File: src/rtl/unsigned_array_multiplier.sv
// Unsigned WIDTH x WIDTH array multiplier: AND-gate partial products summed by
// rows of half/full adders with ripple carry, product registered once on Y.

module half_adder (
  input  logic a,
  input  logic b,
  output logic s,
  output logic co
);
  assign s  = a ^ b;
  assign co = a & b;
endmodule

module full_adder (
  input  logic a,
  input  logic b,
  input  logic ci,
  output logic s,
  output logic co
);
  assign s  = a ^ b ^ ci;
  assign co = (a & b) | (ci & (a ^ b));
endmodule

module unsigned_array_multiplier #(
  parameter int WIDTH = 4
) (
  input  logic               clk,
  input  logic               rst,
  input  logic [WIDTH-1:0]   A,
  input  logic [WIDTH-1:0]   B,
  output logic [2*WIDTH-1:0] Y
);

  logic [WIDTH-1:0][WIDTH-1:0] pp;
  logic [2*WIDTH-1:0]          p;
  logic [2*WIDTH-1:0]          y_d, y_q;

  genvar i, k;
  generate
    for (i = 0; i < WIDTH; i++) begin : g_pp
      for (k = 0; k < WIDTH; k++) begin : g_bit
        assign pp[i][k] = A[k] & B[i];
      end
    end

    // Each row keeps WIDTH sum bits plus its carry-out in s; the next row adds
    // its partial products to s shifted down by one, and s[0] retires as P[i].
    for (i = 0; i < WIDTH; i++) begin : g_row
      logic [WIDTH:0] s;
      if (i == 0) begin : g_base
        assign s = {1'b0, pp[0]};
      end else begin : g_add
        for (k = 0; k < WIDTH; k++) begin : g_col
          logic co;
          if (k == 0) begin : g_ha
            half_adder u_ha (
              .a  (g_row[i-1].s[1]),
              .b  (pp[i][0]),
              .s  (s[0]),
              .co (co)
            );
          end else begin : g_fa
            full_adder u_fa (
              .a  (g_row[i-1].s[k+1]),
              .b  (pp[i][k]),
              .ci (g_col[k-1].co),
              .s  (s[k]),
              .co (co)
            );
          end
        end
        assign s[WIDTH] = g_col[WIDTH-1].co;
      end
      assign p[i] = s[0];
    end

    assign p[2*WIDTH-1:WIDTH] = g_row[WIDTH-1].s[WIDTH:1];
  endgenerate

  always_comb begin
    y_d = p;
  end

  always_ff @(posedge clk or posedge rst) begin
    if (rst) y_q <= '0;
    else     y_q <= y_d;
  end

  assign Y = y_q;

endmodule

File: config.mk
export PLATFORM = ihp-sg13g2
export DESIGN_NAME = unsigned_array_multiplier
export DESIGN_NICKNAME = d
export VERILOG_FILES = /design/src/rtl/unsigned_array_multiplier.sv
export SDC_FILE = /design/constraint.sdc
export NUM_CORES = 1
export LEC_CHECK = 0
export BUFFER_PORTS_ARGS = -buffer_cell sg13g2_buf_2
export CORE_AREA = 25 25 88 91
export CTS_CLUSTER_DIAMETER = 100
export DETAILED_ROUTE_END_ITERATION = 10
export DIE_AREA = 0 0 113 116
export HOLD_SLACK_MARGIN = 0.12
export SLEW_MARGIN = 5
export SYNTH_ARGS = -nofsm -noshare
export SYNTH_HDL_FRONTEND = slang
export SYNTH_SLANG_ARGS = --single-unit
File: constraint.sdc
create_clock -name clk -period 2 [get_ports clk]
set_clock_uncertainty 0.15 [all_clocks]
set_input_delay 0 -clock clk [delete_from_list [all_inputs] [get_ports clk]]
set_output_delay 0 -clock clk [all_outputs]
set_load 0.005 [all_outputs]
File: ihp-sg13g2_excerpts/config.mk
# Excerpt of ihp-sg13g2/config.mk
# A value set with ?= is a default, which the design's own settings replace.
export DONT_USE_CELLS += \
sg13g2_lgcp_1 \
sg13g2_sighold \
sg13g2_slgcp_1 \
sg13g2_dfrbp_2
export CORE_MARGIN ?= 17.5
export PLACE_DENSITY ?= 0.65
export MIN_ROUTING_LAYER    ?= Metal2
export MAX_ROUTING_LAYER    ?= Metal5
File: ihp-sg13g2_excerpts/tech.lef
# Excerpt of ihp-sg13g2/lef/sg13g2_tech.lef
LAYER Metal1
  TYPE ROUTING ;
  DIRECTION HORIZONTAL ;
  PITCH 0.42 ;
  WIDTH 0.16 ;
END Metal1
LAYER Metal2
  TYPE ROUTING ;
  DIRECTION VERTICAL ;
  PITCH 0.48 ;
  WIDTH 0.20 ;
END Metal2
LAYER Metal3
  TYPE ROUTING ;
  DIRECTION HORIZONTAL ;
  PITCH 0.42 ;
  WIDTH 0.20 ;
END Metal3
LAYER Metal4
  TYPE ROUTING ;
  DIRECTION VERTICAL ;
  PITCH 0.48 ;
  WIDTH 0.20 ;
END Metal4
LAYER Metal5
  TYPE ROUTING ;
  DIRECTION HORIZONTAL ;
  PITCH 0.42 ;
  WIDTH 0.20 ;
END Metal5
# Excerpt of ihp-sg13g2/lef/sg13g2_stdcell.lef
SITE CoreSite
  CLASS CORE ;
  SIZE 0.48 BY 3.78 ;
END CoreSite
File: ihp-sg13g2_excerpts/setRC.tcl
# Excerpt of ihp-sg13g2/setRC.tcl
# Resistance in kohm and capacitance in pF, per um of wire. Final timing uses extracted values instead.
set_layer_rc -layer Metal2 -resistance 2.53519E-03 -capacitance 1.69121E-04
set_layer_rc -layer Metal3 -resistance 1.54329E-03 -capacitance 1.82832E-04
set_layer_rc -layer Metal4 -resistance 6.31424E-04 -capacitance 1.66454E-04
set_layer_rc -layer Metal5 -resistance 6.84051E-04 -capacitance 8.57431E-05
set_wire_rc -signal -resistance 2.07259E-03 -capacitance 1.73072E-04
set_wire_rc -clock -resistance 2.48603E-03 -capacitance 1.44812E-04
File: ihp-sg13g2_excerpts/cells.lib
/* An excerpt, not the whole library; the values are those that the flow read. Cells: for some kinds
   of gate, the type with the most total area after synthesis of the first run. It also covers part
   of the worst setup path after layout of the first run. Delay tables are given for some arcs of
   that path. The other tables are samples, cut to their first index points. Other cells, attributes
   and tables are omitted. */
/* ihp-sg13g2/lib/sg13g2_stdcell_typ_1p20V_25C.lib */
library (sg13g2_stdcell_typ_1p20V_25C) {
  delay_model : table_lookup;
  capacitive_load_unit (1,pf);
  leakage_power_unit : "1pW";
  time_unit : "1ns";
  voltage_unit : "1V";
  nom_temperature : 25;
  nom_voltage : 1.2;
  operating_conditions (sg13g2_stdcell_typ_1p20V_25C) {
    process : 1;
    temperature : 25;
    voltage : 1.2;
  }
  lu_table_template (TIMING_DELAY_7x7ds1) {
    variable_1 : input_net_transition;
    variable_2 : total_output_net_capacitance;
  }
  power_lut_template (passive_POWER_7x1ds1) {
    variable_1 : input_transition_time;
  }
  cell (sg13g2_a21oi_1) {
    area : 9.072;
    cell_leakage_power : 114.477;
    pin (Y) {
      direction : "output";
      function : "!((A1*A2)+B1)";
      timing () {
        related_pin : "A2";
        timing_sense : negative_unate;
        timing_type : combinational;
        cell_fall (TIMING_DELAY_7x7ds1) {
          index_1 ("0.0186, 0.0966, 0.174, 0.3294, 0.6408, 1.263, 2.5074");
          index_2 ("0.001, 0.0234, 0.039, 0.0648, 0.108, 0.18, 0.3");
          values ( \
            "0.0437264, 0.138243, 0.202253, 0.307777, 0.484323, 0.777835, 1.26719", \
            "0.0725252, 0.175583, 0.240124, 0.345771, 0.522307, 0.816419, 1.30523", \
            "0.0914559, 0.207923, 0.275062, 0.381905, 0.558629, 0.85247, 1.34211", \
            "0.117786, 0.261257, 0.336195, 0.449849, 0.629933, 0.924408, 1.41415", \
            "0.153592, 0.344823, 0.436272, 0.566693, 0.762833, 1.06775, 1.55973", \
            "0.200996, 0.46861, 0.587389, 0.752247, 0.983912, 1.32493, 1.84301", \
            "0.265774, 0.637842, 0.805929, 1.027, 1.32473, 1.73945, 2.33171" \
          );
        }
      }
    }
    pin (A1) {
      direction : "input";
      capacitance : 0.00301392;
      rise_capacitance : 0.00298592;
      fall_capacitance : 0.00304192;
    }
    pin (A2) {
      direction : "input";
      capacitance : 0.00304949;
      rise_capacitance : 0.00309582;
      fall_capacitance : 0.00300316;
    }
    pin (B1) {
      direction : "input";
      capacitance : 0.00287829;
      rise_capacitance : 0.0029488;
      fall_capacitance : 0.00280779;
    }
  }
  cell (sg13g2_dfrbpq_1) {
    area : 48.9888;
    cell_leakage_power : 510.516;
    pin (Q) {
      direction : "output";
      function : "IQ";
    }
    pin (CLK) {
      direction : "input";
      capacitance : 0.00276968;
      rise_capacitance : 0.00296935;
      fall_capacitance : 0.00253673;
      internal_power () {
        rise_power (passive_POWER_7x1ds1) {
          index_1 ("0.0186, 0.0966");
          values ( \
            "0.0110468, 0.0106605" \
          );
        }
      }
    }
    pin (D) {
      direction : "input";
      capacitance : 0.00141962;
      rise_capacitance : 0.00140953;
      fall_capacitance : 0.00142972;
    }
    pin (RESET_B) {
      direction : "input";
      capacitance : 0.00508666;
      rise_capacitance : 0.00509659;
      fall_capacitance : 0.00507838;
    }
    ff (IQ,IQN) {
      clear : "RESET_B'";
      clocked_on : "CLK";
      next_state : "D";
    }
  }
  cell (sg13g2_nand3b_1) {
    area : 12.7008;
    cell_leakage_power : 134.524;
    pin (Y) {
      direction : "output";
      function : "!(!A_N*B*C)";
    }
    pin (A_N) {
      direction : "input";
      capacitance : 0.00222256;
      rise_capacitance : 0.00225252;
      fall_capacitance : 0.00219259;
    }
    pin (B) {
      direction : "input";
      capacitance : 0.00297309;
      rise_capacitance : 0.00307879;
      fall_capacitance : 0.00286738;
    }
    pin (C) {
      direction : "input";
      capacitance : 0.00298984;
      rise_capacitance : 0.00311115;
      fall_capacitance : 0.00286853;
    }
  }
  cell (sg13g2_o21ai_1) {
    area : 9.072;
    cell_leakage_power : 126.64;
    pin (Y) {
      direction : "output";
      function : "!((A1+A2)*B1)";
      timing () {
        related_pin : "A1";
        timing_sense : negative_unate;
        timing_type : combinational;
        cell_rise (TIMING_DELAY_7x7ds1) {
          index_1 ("0.0186, 0.0966, 0.174, 0.3294, 0.6408, 1.263, 2.5074");
          index_2 ("0.001, 0.0234, 0.039, 0.0648, 0.108, 0.18, 0.3");
          values ( \
            "0.0668415, 0.223627, 0.330984, 0.508018, 0.804765, 1.29807, 2.12143", \
            "0.0953483, 0.256032, 0.363672, 0.540956, 0.837477, 1.33134, 2.15476", \
            "0.113884, 0.283765, 0.391799, 0.569293, 0.86581, 1.36012, 2.18272", \
            "0.14018, 0.334521, 0.447091, 0.626565, 0.923634, 1.41808, 2.24234", \
            "0.177062, 0.419033, 0.545726, 0.737104, 1.04045, 1.5361, 2.35958", \
            "0.230108, 0.545586, 0.69841, 0.92049, 1.25197, 1.76604, 2.59242", \
            "0.311662, 0.729801, 0.929623, 1.20332, 1.59581, 2.17108, 3.04503" \
          );
        }
      }
    }
    pin (A1) {
      direction : "input";
      capacitance : 0.00337155;
      rise_capacitance : 0.00346418;
      fall_capacitance : 0.00327892;
    }
    pin (A2) {
      direction : "input";
      capacitance : 0.0033406;
      rise_capacitance : 0.00352754;
      fall_capacitance : 0.00315366;
    }
    pin (B1) {
      direction : "input";
      capacitance : 0.00320963;
      rise_capacitance : 0.00329962;
      fall_capacitance : 0.00311964;
    }
  }
  cell (sg13g2_xnor2_1) {
    area : 14.5152;
    cell_leakage_power : 194.767;
    pin (Y) {
      direction : "output";
      function : "!(A^B)";
    }
    pin (A) {
      direction : "input";
      capacitance : 0.00562179;
      rise_capacitance : 0.00565498;
      fall_capacitance : 0.0055886;
    }
    pin (B) {
      direction : "input";
      capacitance : 0.00508831;
      rise_capacitance : 0.00510961;
      fall_capacitance : 0.00506701;
    }
  }
}
=== Use of the excerpt's cells after synthesis of the first run ===
{| class="wikitable"
|+ Instances and area
! library cell !! number !! area (µm²)
|-
| dfrbpq_1 || 8 || 391.9
|-
| o21ai_1 || 11 || 99.8
|-
| a21oi_1 || 10 || 90.7
|-
| nand3b_1 || 7 || 88.9
|-
| xnor2_1 || 5 || 72.6
|-
| types not in the excerpt (25) || 79 || 780.1
|-
| all cells || 120 || 1524.0
|}

=== Slew, load and delay along the final worst setup path of the first run ===
Extracted parasitics: loads include the wires, and delays are computed at the effective capacitance, not at the whole load.

* Kind: input to register
* Arrival at the input port: 0.0000 ns

{| class="wikitable"
|+ Arc by arc
! library cell !! pins !! edges !! input wire delay (ns) !! slew at the input (ns) !! fanout !! load capacitance (pF) !! arc delay (ns) !! output arrival (ns)
|-
| dlygate4sd3_1 || A -> X || fall -> fall || 0.0000 || 0.0001 || 1 || 0.0030 || 0.3558 || 0.3558
|-
| buf_2 || A -> X || fall -> fall || 0.0000 || 0.0370 || 6 || 0.0210 || 0.0964 || 0.4522
|-
| nand3b_1 || A_N -> Y || fall -> fall || 0.0003 || 0.0442 || 2 || 0.0086 || 0.1333 || 0.5858
|-
| o21ai_1 || A1 -> Y || fall -> rise || 0.0001 || 0.0962 || 2 || 0.0111 || 0.1678 || 0.7536
|-
| nor3_2 || A -> Y || rise -> fall || 0.0002 || 0.1540 || 3 || 0.0190 || 0.1034 || 0.8572
|-
| a221oi_1 || A2 -> Y || fall -> rise || 0.0002 || 0.0675 || 2 || 0.0094 || 0.2126 || 1.0699
|-
| a21o_2 || A1 -> X || rise -> rise || 0.0001 || 0.1809 || 3 || 0.0144 || 0.1764 || 1.2464
|-
| a21oi_2 || A2 -> Y || rise -> fall || 0.0001 || 0.0495 || 3 || 0.0109 || 0.0736 || 1.3201
|-
| o21ai_1 || A1 -> Y || fall -> rise || 0.0001 || 0.0592 || 4 || 0.0160 || 0.1881 || 1.5083
|-
| a21oi_1 || A2 -> Y || rise -> fall || 0.0002 || 0.1878 || 1 || 0.0051 || 0.1153 || 1.6238
|-
| o21ai_1 || A1 -> Y || fall -> rise || 0.0001 || 0.0674 || 1 || 0.0026 || 0.0958 || 1.7196
|}

* Arrival time: 1.7197 ns
* Required time: 1.8748 ns
* Path slack: 0.1552 ns

==> results of run 1 <==
==> metal layers <==
metal | GRT usage, % | up-vias
Metal5 | 0 | -
Metal4 | 0 | 0
Metal3 | 4.79 | 32
Metal2 | 8.47 | 406
Metal1 | - | 480
==> power groups by stage <==
| stage | combinational, W | sequential (W) | clock (W) |
|---|---|---|---|
| detailed placement | 0.000123 | 0.000249 | 0 |
| CTS | 0.000131 | 0.000246 | 0.0000623 |
| global route | 0.000147 | 0.000247 | 0.0000663 |
| finish | 0.000130 | 0.000246 | 0.0000604 |
| floorplan | 0.0000815 | 0.000250 | 0 |
| global placement | 0.000120 | 0.000248 | 0 |
==> cell usage in the layout (no fill, tap or decap), types with 2 or more instances in the layout <==
master         count
or2_1              3
nor2_1             9
nand3b_1           7
xnor2_1            5
o21ai_1           11
nand2b_1           5
dlygate4sd3_1      7
a21oi_2            2
buf_2             20
a22oi_1            2
a221oi_1           3
nand3_1            4
inv_1              8
nand2_1           11
a21o_1             5
dfrbpq_1           8
xor2_1             4
nor3_1             2
and2_1             6
buf_1             11
a21oi_1           10
==> area by class of cell <==
class                           instances  area (µm²)
Fill cell                             270        2200
Multi-Input combinational cell         97        1000
Sequential cell                         8         392
Timing Repair Buffer                   35         348
Inverter                                8        43.5
Clock buffer                            3        27.2
==> worst max-delay path, delay by kind of cell <==
kind	cells	cell delay, ns
AOI/OAI and AO/OA	7	1.04
buffers and inverters	2	0.46
and+or+nand+nor	2	0.23
==> path summary, 6_finish.rpt <==
check	from	to	slack, ns	cells after the start
min in group asynchronous	rst	Y[7]$_DFF_PP0_	0.44	3
max in group asynchronous	rst	Y[4]$_DFF_PP0_	1.24	3
min	B[0]	Y[7]$_DFF_PP0_	0.15	5
max	A[2]	Y[6]$_DFF_PP0_	0.16	11
==> per-stage QoR <==
step / setup slack, ns / total power (W)
after floorplan: 0.597 / 0.000331
final: 0.155 / 0.000437
after global placement: 0.325 / 0.000369
after detailed placement: 0.286 / 0.000371
after CTS: 0.139 / 0.000439
after global routing: -0.000527 / 0.000460
==> what timing repair did <==
item / 4_1_cts / 5_1_grt
setup buffers: 0 / 2
hold endpoints to repair: 16 / 0
endpoints found under the setup margin: 0 / 1
hold buffers: 7 / 0
==> kinds of logic after synthesis <==
kind of cell / after synthesis / share of synthesized area, %
compound gates: 34 / 23.8
xor+xnor: 9 / 8.57
buf+inv: 15 / 8.57
flops: 8 / 25.7
mux: 1 / 1.19
simple gates: 53 / 32.1
==> metrics.txt, run 1 <==
sort of element at the end of the critical path=register; number of rows in the core area=17; total clock buffers created by CTS=3; die width=approximately 110 µm; number of cells produced by synthesis=120; Seq/Total Area, Yosys=25.7%; Largest register FFs=8; hold crit path type=primary input to register; worst relative slew slack=90.9%; clock transition time at the flip-flop clock pins of the worst setup and hold paths=about 0.040 ns; commonest cells in the netlist=nand2_1, o21ai_1, a21oi_1; top cells by area in the synthesized netlist=dfrbpq_1, o21ai_1, a21oi_1, nand3b_1, nand2_1; last weighted congestion value of the routability-driven placer=0.496; kind of critical path=primary input to register; crit share post-route=just over 90%; slowest cell delay on critical path=~0.36 ns; total half-perimeter wirelength after legalization and detailed placement=between 2 and 2.5 mm; run status=finished, final reports clean; number of design rule violations left after detail routing=0; H-tree levels=1; portion of total power attributed to sequential cells=a little under three fifths; Peak supply drop=between 600 and 700 µV; number of placed cells counting well taps=~140; max-fanout violation count=0; routed wire length on Metal3=about 1.4 mm; post-synthesis average cell area=~13 µm²; switching power summed over all nets=roughly 0.00010 W; clk sinks=8; post-synth top area share=between 20% and 30%; Clk pwr share=between 10% and 20%; final instance count without filler cells=about 150; aggregate global routing overflow=0; part of the power in combinational logic=29.8%; share of cells above drive strength 1=around 17%; data required time of the worst path=approximately 1.9 ns; count of buffers inserted at the top-level ports=17; number of diodes added for antenna fixing=0; maximum frequency from static timing analysis=around 540 MHz; Top Layer Used=Metal4; pin count of the biggest net entering global routing=9; time the final worst path needs with I/O delays and setup=~1.8 ns; wire length of the first global-routing pass=~5 mm; height of the chip=between 100 and 150 µm; CP max stage cell=dlygate4sd3_1; core area=0.00401 mm²; Root Buffer=buf_2; Post-Synthesis Net Count=130; post-route cell area=approximately 0.0018 mm²; number of antenna violations at the first check in global routing=0; Post-Syn Area=around 0.0015 mm²; routed length per placed instance=19.9 µm; pin slew with the least headroom to its limit=0.228 ns; power density over the cells=241 mW/mm²; wire length after detailed routing=approximately 3.0 mm; final standard cell utilization of the core=45.2%; top fanout value on the critical path=6; fin nets=approximately 160; number of violations of the max-capacitance limit=0; Warnings, synthesis=1; dominant cell type by area after synthesis=dfrbpq_1; data arrival time of the critical path=1.72 ns; Primary FF master, synth=dfrbpq_1; Metal2 wire length=approximately 1.5 mm; library cell appearing most often on the critical path=o21ai_1; Detail Route Metal4 WL=roughly 100 µm; TritonCTS clock tree=done; final setup TNS=0 ns; First-pass DRT Iterations=4; antenna-violating nets left=0; Fin Hold WS=around 0.15 ns; PostCTS Resize Cnt=0; internal portion of total power=between 0.0003 and 0.0004 W; Detailed Route Iter0 Violations=94; setup violation total in the final timing report=0; library cells used by synthesis=30; critical path, cell by cell=dlygate4sd3_1 > buf_2 > nand3b_1 > o21ai_1 > nor3_2 > a221oi_1 > a21o_2 > a21oi_2 > o21ai_1 > a21oi_1 > o21ai_1; Vias/cell=slightly above 6; Post-Place Cell Area=0.00166 mm²; leakage power=between 100 and 150 nW; Vias=~900; Top Ports=18; Synth-to-Final Area Change=18.9%; Max Slew Vio Count=0; via count of the first global-routing pass=883; number of flip-flops and latches in the synthesized netlist=8; Initial Util=between 30% and 40%; Tapcells=0; largest buffer count on any clock path=2; critical path startpoint category=primary input; Die Outline Area=around 0.013 mm²; switching share of power=between 20% and 30%; final number of hold-violating endpoints=0; overall global routing resource usage=under 10%
Power figures use the tool's default switching activity.
==> run 2: changes to the inputs <==
Settings changed: SETUP_SLACK_MARGIN set to 0.3.
==> metrics.txt, run 2 (synthesized netlist as in run 1, its figures left out) <==
run status=finished, final reports clean; Vias=924; routed length per placed instance=20.7 µm; layout filler cell count=about 270; pin count of the biggest net entering global routing=9; via count of the first global-routing pass=between 800 and 900; Synth-to-Final Area Change=20.7%; final setup TNS=0 ns; Initial Util=between 30% and 40%; number of violations of the max-capacitance limit=0; leading cell types in the layout, fill and taps excluded=buf_2, nand2_1, o21ai_1; height of the chip=~120 µm; top fanout value on the critical path=8; time the final worst path needs with I/O delays and setup=1.55 ns; sort of element at the end of the critical path=register; Detailed Route Iter0 Violations=94; Max Slew Vio Count=0; H-tree levels=1; number of design rule violations left after detail routing=0; Largest register FFs=8; Metal2 wire length=1.67 mm; setup violation total in the final timing report=0; data arrival time of the critical path=about 1.4 ns; max-fanout violation count=0; last weighted congestion value of the routability-driven placer=between 0.4 and 0.5; number of antenna violations at the first check in global routing=0; total clock buffers created by CTS=3; overall global routing resource usage=roughly 3.4%; Peak supply drop=~790 µV; TritonCTS clock tree=done; core area=about 0.0040 mm²; Tapcells=0; total half-perimeter wirelength after legalization and detailed placement=~2.5 mm; setup repair after global routing missed its margin=no; share of cells above drive strength 1=17.8%; final number of hold-violating endpoints=0; worst relative slew slack=between 90 and 100%; fin nets=between 150 and 200; clk sinks=8; die width=113 µm; routed wire length on Metal3=approximately 1.4 mm; number of rows in the core area=17; power density over the cells=roughly 240 mW/mm²; pin slew with the least headroom to its limit=~0.23 ns; wire length of the first global-routing pass=5.16 mm; hold crit path type=primary input to register; Root Buffer=buf_2; aggregate global routing overflow=0; kind of critical path=primary input to register; wire length after detailed routing=approximately 3.2 mm; Die Outline Area=0.0131 mm²; data required time of the worst path=1.88 ns; Fin Hold WS=between 0.1 and 0.15 ns; clock transition time at the flip-flop clock pins of the worst setup and hold paths=0.04 ns; leakage power=141 nW; Vias/cell=6.08; most frequent standard cell in the layout excluding fill and tap cells=buf_2; crit share post-route=between 70% and 80%; Top Ports=18; largest buffer count on any clock path=2; number of diodes added for antenna fixing=0; maximum frequency from static timing analysis=644 MHz; antenna-violating nets left=0; count of buffers inserted at the top-level ports=17; Detail Route Metal4 WL=roughly 120 µm; critical path startpoint category=primary input; First-pass DRT Iterations=4
==> run 2: changes by cell type in the layout (fill, tap and decap cells not counted) <==
cell	previous run	this run
buf_1	11	9
dlygate4sd3_1	7	9
buf_2	20	21
==> run 2: path summary, 6_finish.rpt <==
path / start / end / slack [ns] / cells after the start
worst max-delay path: A[1] / Y[6]$_DFF_PP0_ / 0.45 / 11
worst min-delay path: B[0] / Y[1]$_DFF_PP0_ / 0.13 / 5
max in group asynchronous: rst / Y[4]$_DFF_PP0_ / 1.24 / 3
min in group asynchronous: rst / Y[7]$_DFF_PP0_ / 0.44 / 3
==> run 2: power breakdown <==
| part | switching [W] | internal [W] |
|---|---|---|
| Sequential | 0.00000299 | 0.000243 |
| Clock | 0.0000307 | 0.0000295 |
| Combinational | 0.0000685 | 0.0000707 |
| Total | 0.000102 | 0.000343 |
==> run 2: repair_timing <==
action	in CTS	in global routing
endpoints found under the hold margin	16	0
setup endpoints to repair	0	1
hold buffers	9	0
resized for setup	0	1
setup buffers	0	1
==> run 2: metal layers <==
metal	up-vias	GRT usage, %	share of wire [%]
Metal1	483	-	-
Metal2	419	9.14	53
Metal3	22	4.79	43
Metal4	0	0	3.6
Metal5	-	0	0
==> run 2: final cells by class <==
class                      count  area (µm²)  area share, %
timing repair buffer          36         376           20.4
multi-input combinational     97        1000           54.4
clock buffer                   3        27.2           1.48
inverter                       8        43.5           2.37
sequential                     8         392           21.3
==> run 2: worst max-delay path, stage by stage <==
cell,delay [ns]
buf_2,0.06
buf_1,0.15
nand2b_1,0.11
and4_2,0.20
nor3_2,0.06
a221oi_1,0.21
a21o_2,0.18
a21oi_2,0.08
o21ai_1,0.19
a21oi_1,0.11
o21ai_1,0.09
==> run 2: stage by stage <==
step	instances	total power, W	util [%]	setup slack [ns]	area (µm²)
floorplan	120	0.000331	-	0.597	1520
global placement	139	0.000369	41.3	0.325	1660
detailed placement	139	0.000371	41.3	0.286	1660
CTS	151	0.000447	45.7	0.444	1830
global route	152	0.000469	45.9	0.309	1840
finish	152	0.000446	45.9	0.448	1840
==> run 3: changes to the inputs <==
Settings changed: ABC_AREA set to 1.
Clock period 2 ns to 1.2 ns, I/O delays scaled along.
==> metrics.txt, run 3 <==
number of design rule violations left after detail routing=0; CP max stage cell=a21oi_2; post-synth top area share=a little under a third; Tapcells=0; post-route cell area=0.00201 mm²; total clock buffers created by CTS=3; top cells by area in the synthesized netlist=dfrbpq_1, nand2_1, nand2_2, xnor2_1, a21oi_2; library cell appearing most often on the critical path=nand2_2; final worst slack=-0.128 ns; Vias/cell=between 5 and 6; critical path, cell by cell=buf_16 > nand2_2 > a21oi_2 > inv_2 > nand2_2 > nand2_2 > nor2_2 > buf_2 > nor2_2 > xnor2_1 > nor2_2 > a21oi_2 > o21ai_1 > nand2_1 > nand2_2; Top Ports=18; number of flip-flops and latches in the synthesized netlist=8; Post-Syn Area=0.00128 mm²; leading cell types in the layout, fill and taps excluded=buf_1, nand2_2, buf_2; H-tree levels=1; hold crit path type=primary input to register; clk sinks=8; First-pass DRT Iterations=4; die width=around 110 µm; wire length of the first global-routing pass=between 5 and 6 mm; kind of critical path=primary input to register; pin count of the biggest net entering global routing=9; setup repair after global routing missed its margin=yes; library cells used by synthesis=17; number of antenna violations at the first check in global routing=0; largest buffer count on any clock path=2; final instance count without filler cells=between 150 and 200; leakage power=between 100 and 150 nW; commonest cells in the netlist=nand2_1, inv_1, nand2_2; Primary FF master, synth=dfrbpq_1; number of cells produced by synthesis=104; TritonCTS clock tree=done; violated checks=setup timing; setup violation total in the final timing report=4; number of placed cells counting well taps=between 100 and 150; critical path startpoint category=primary input; count of buffers inserted at the top-level ports=17; height of the chip=between 100 and 150 µm; via count of the first global-routing pass=832; Warnings, synthesis=1; dominant cell type by area after synthesis=dfrbpq_1; Seq/Total Area, Yosys=between 30% and 40%; share of cells above drive strength 1=39.6%; antenna-violating nets left=0; hold buffers post-CTS=8; Detailed Route Iter0 Violations=85; sort of element at the end of the critical path=register; pin slew with the least headroom to its limit=about 0.22 ns; Die Outline Area=between 0.01 and 0.015 mm²; most frequent standard cell in the layout excluding fill and tap cells=buf_1; post-synthesis average cell area=approximately 12 µm²; max-fanout violation count=0; worst relative slew slack=91.4%; wire length after detailed routing=~3.3 mm; overall global routing resource usage=roughly 3.4%; run status=complete, but fails checks; maximum frequency from static timing analysis=about 750 MHz; aggregate global routing overflow=0; top fanout value on the critical path=4; Vias=~840; dominant cell by count in the synthesized netlist=nand2_1; crit share post-route=111%; number of violations of the max-capacitance limit=0; Post-Place Cell Area=~0.0016 mm²; number of diodes added for antenna fixing=0; final number of hold-violating endpoints=0; Max Slew Vio Count=0; Synth-to-Final Area Change=57.3%; Post-Synthesis Net Count=114; slowest cell delay on critical path=0.13 ns; Root Buffer=buf_2; power density over the cells=between 300 and 400 mW/mm²; final setup TNS=-0.377 ns; fin nets=176; clock transition time at the flip-flop clock pins of the worst setup and hold paths=about 0.040 ns; routed length per placed instance=around 20 µm; time the final worst path needs with I/O delays and setup=1.33 ns; final standard cell utilization of the core=50.2%; data required time of the worst path=1.08 ns; data arrival time of the critical path=1.21 ns; number of rows in the core area=17; Largest register FFs=8; core area=approximately 0.004 mm²; total half-perimeter wirelength after legalization and detailed placement=2.13 mm; Initial Util=between 30% and 40%; last weighted congestion value of the routability-driven placer=approximately 0.50; Peak supply drop=around 1100 µV
[run 3: area by class of cell]
class / count / area (µm²)
timing repair buffer: 57 / 646
sequential: 8 / 392
clock buffer: 3 / 27.2
multi-input combinational: 80 / 851
fill: 254 / 2000
inverter: 16 / 96.2
[run 3: power breakdown]
part	switching, W	internal, W
sequential	0.00000549	0.000410
clock	0.0000494	0.0000492
combinational	0.000129	0.000139
[run 3: worst max-delay path, delay by kind of cell]
kind            cells  cell delay, ns
xor+xnor            1            0.13
compound gates      3            0.33
simple gates        8            0.53
buf+inv             3            0.22
[run 3: path summary, 6_finish.rpt]
kind	cells past startpoint	startpoint	endpoint	slack, ns
min in group asynchronous	3	rst	Y[0]$_DFF_PP0_	0.43
setup / recovery	15	B[0]	Y[6]$_DFF_PP0_	-0.13
hold / removal	5	B[2]	Y[2]$_DFF_PP0_	0.05
max in group asynchronous	3	rst	Y[6]$_DFF_PP0_	0.44
[run 3: cell families after synthesis]
family / after synthesis / synth area share (%)
and+or+nand+nor: 58 / 39.4
xor gates and xnor gates: 11 / 12.5
buffers and inverters: 16 / 7.23
AOI/OAI and AO/OA: 11 / 10.2
DFF: 8 / 30.6
[run 3: what timing repair did]
item | CTS | global route
resized for setup | 9 | 15
pin swaps | 18 | 26
setup buffers | 3 | 4
endpoints found under the hold margin | 16 | 4
setup endpoints to repair | 5 | 5
gates cloned | 0 | 0
[run 3: metrics by stage]
step	power (W)	setup slack (ns)	hold slack (ns)
after floorplan	0.000536	-0.0162	-0.0489
after global placement	0.000618	-0.178	0.0744
after detailed placement	0.000625	-0.250	0.0735
after CTS	0.000755	-0.0686	0.0492
after global routing	0.000833	-0.255	0.0765
final	0.000782	-0.128	0.0542
[run 3: routing by layer]
| layer | vias up | share of wire, % | wire length (µm) | GRT usage [%] |
|---|---|---|---|---|
| Metal5 | - | 0 | 0 | 0 |
| Metal4 | 0 | 3.1 | 102 | 0 |
| Metal3 | 10 | 35 | 1140 | 4.26 |
| Metal2 | 383 | 62 | 2020 | 9.85 |
| Metal1 | 442 | - | - | - |
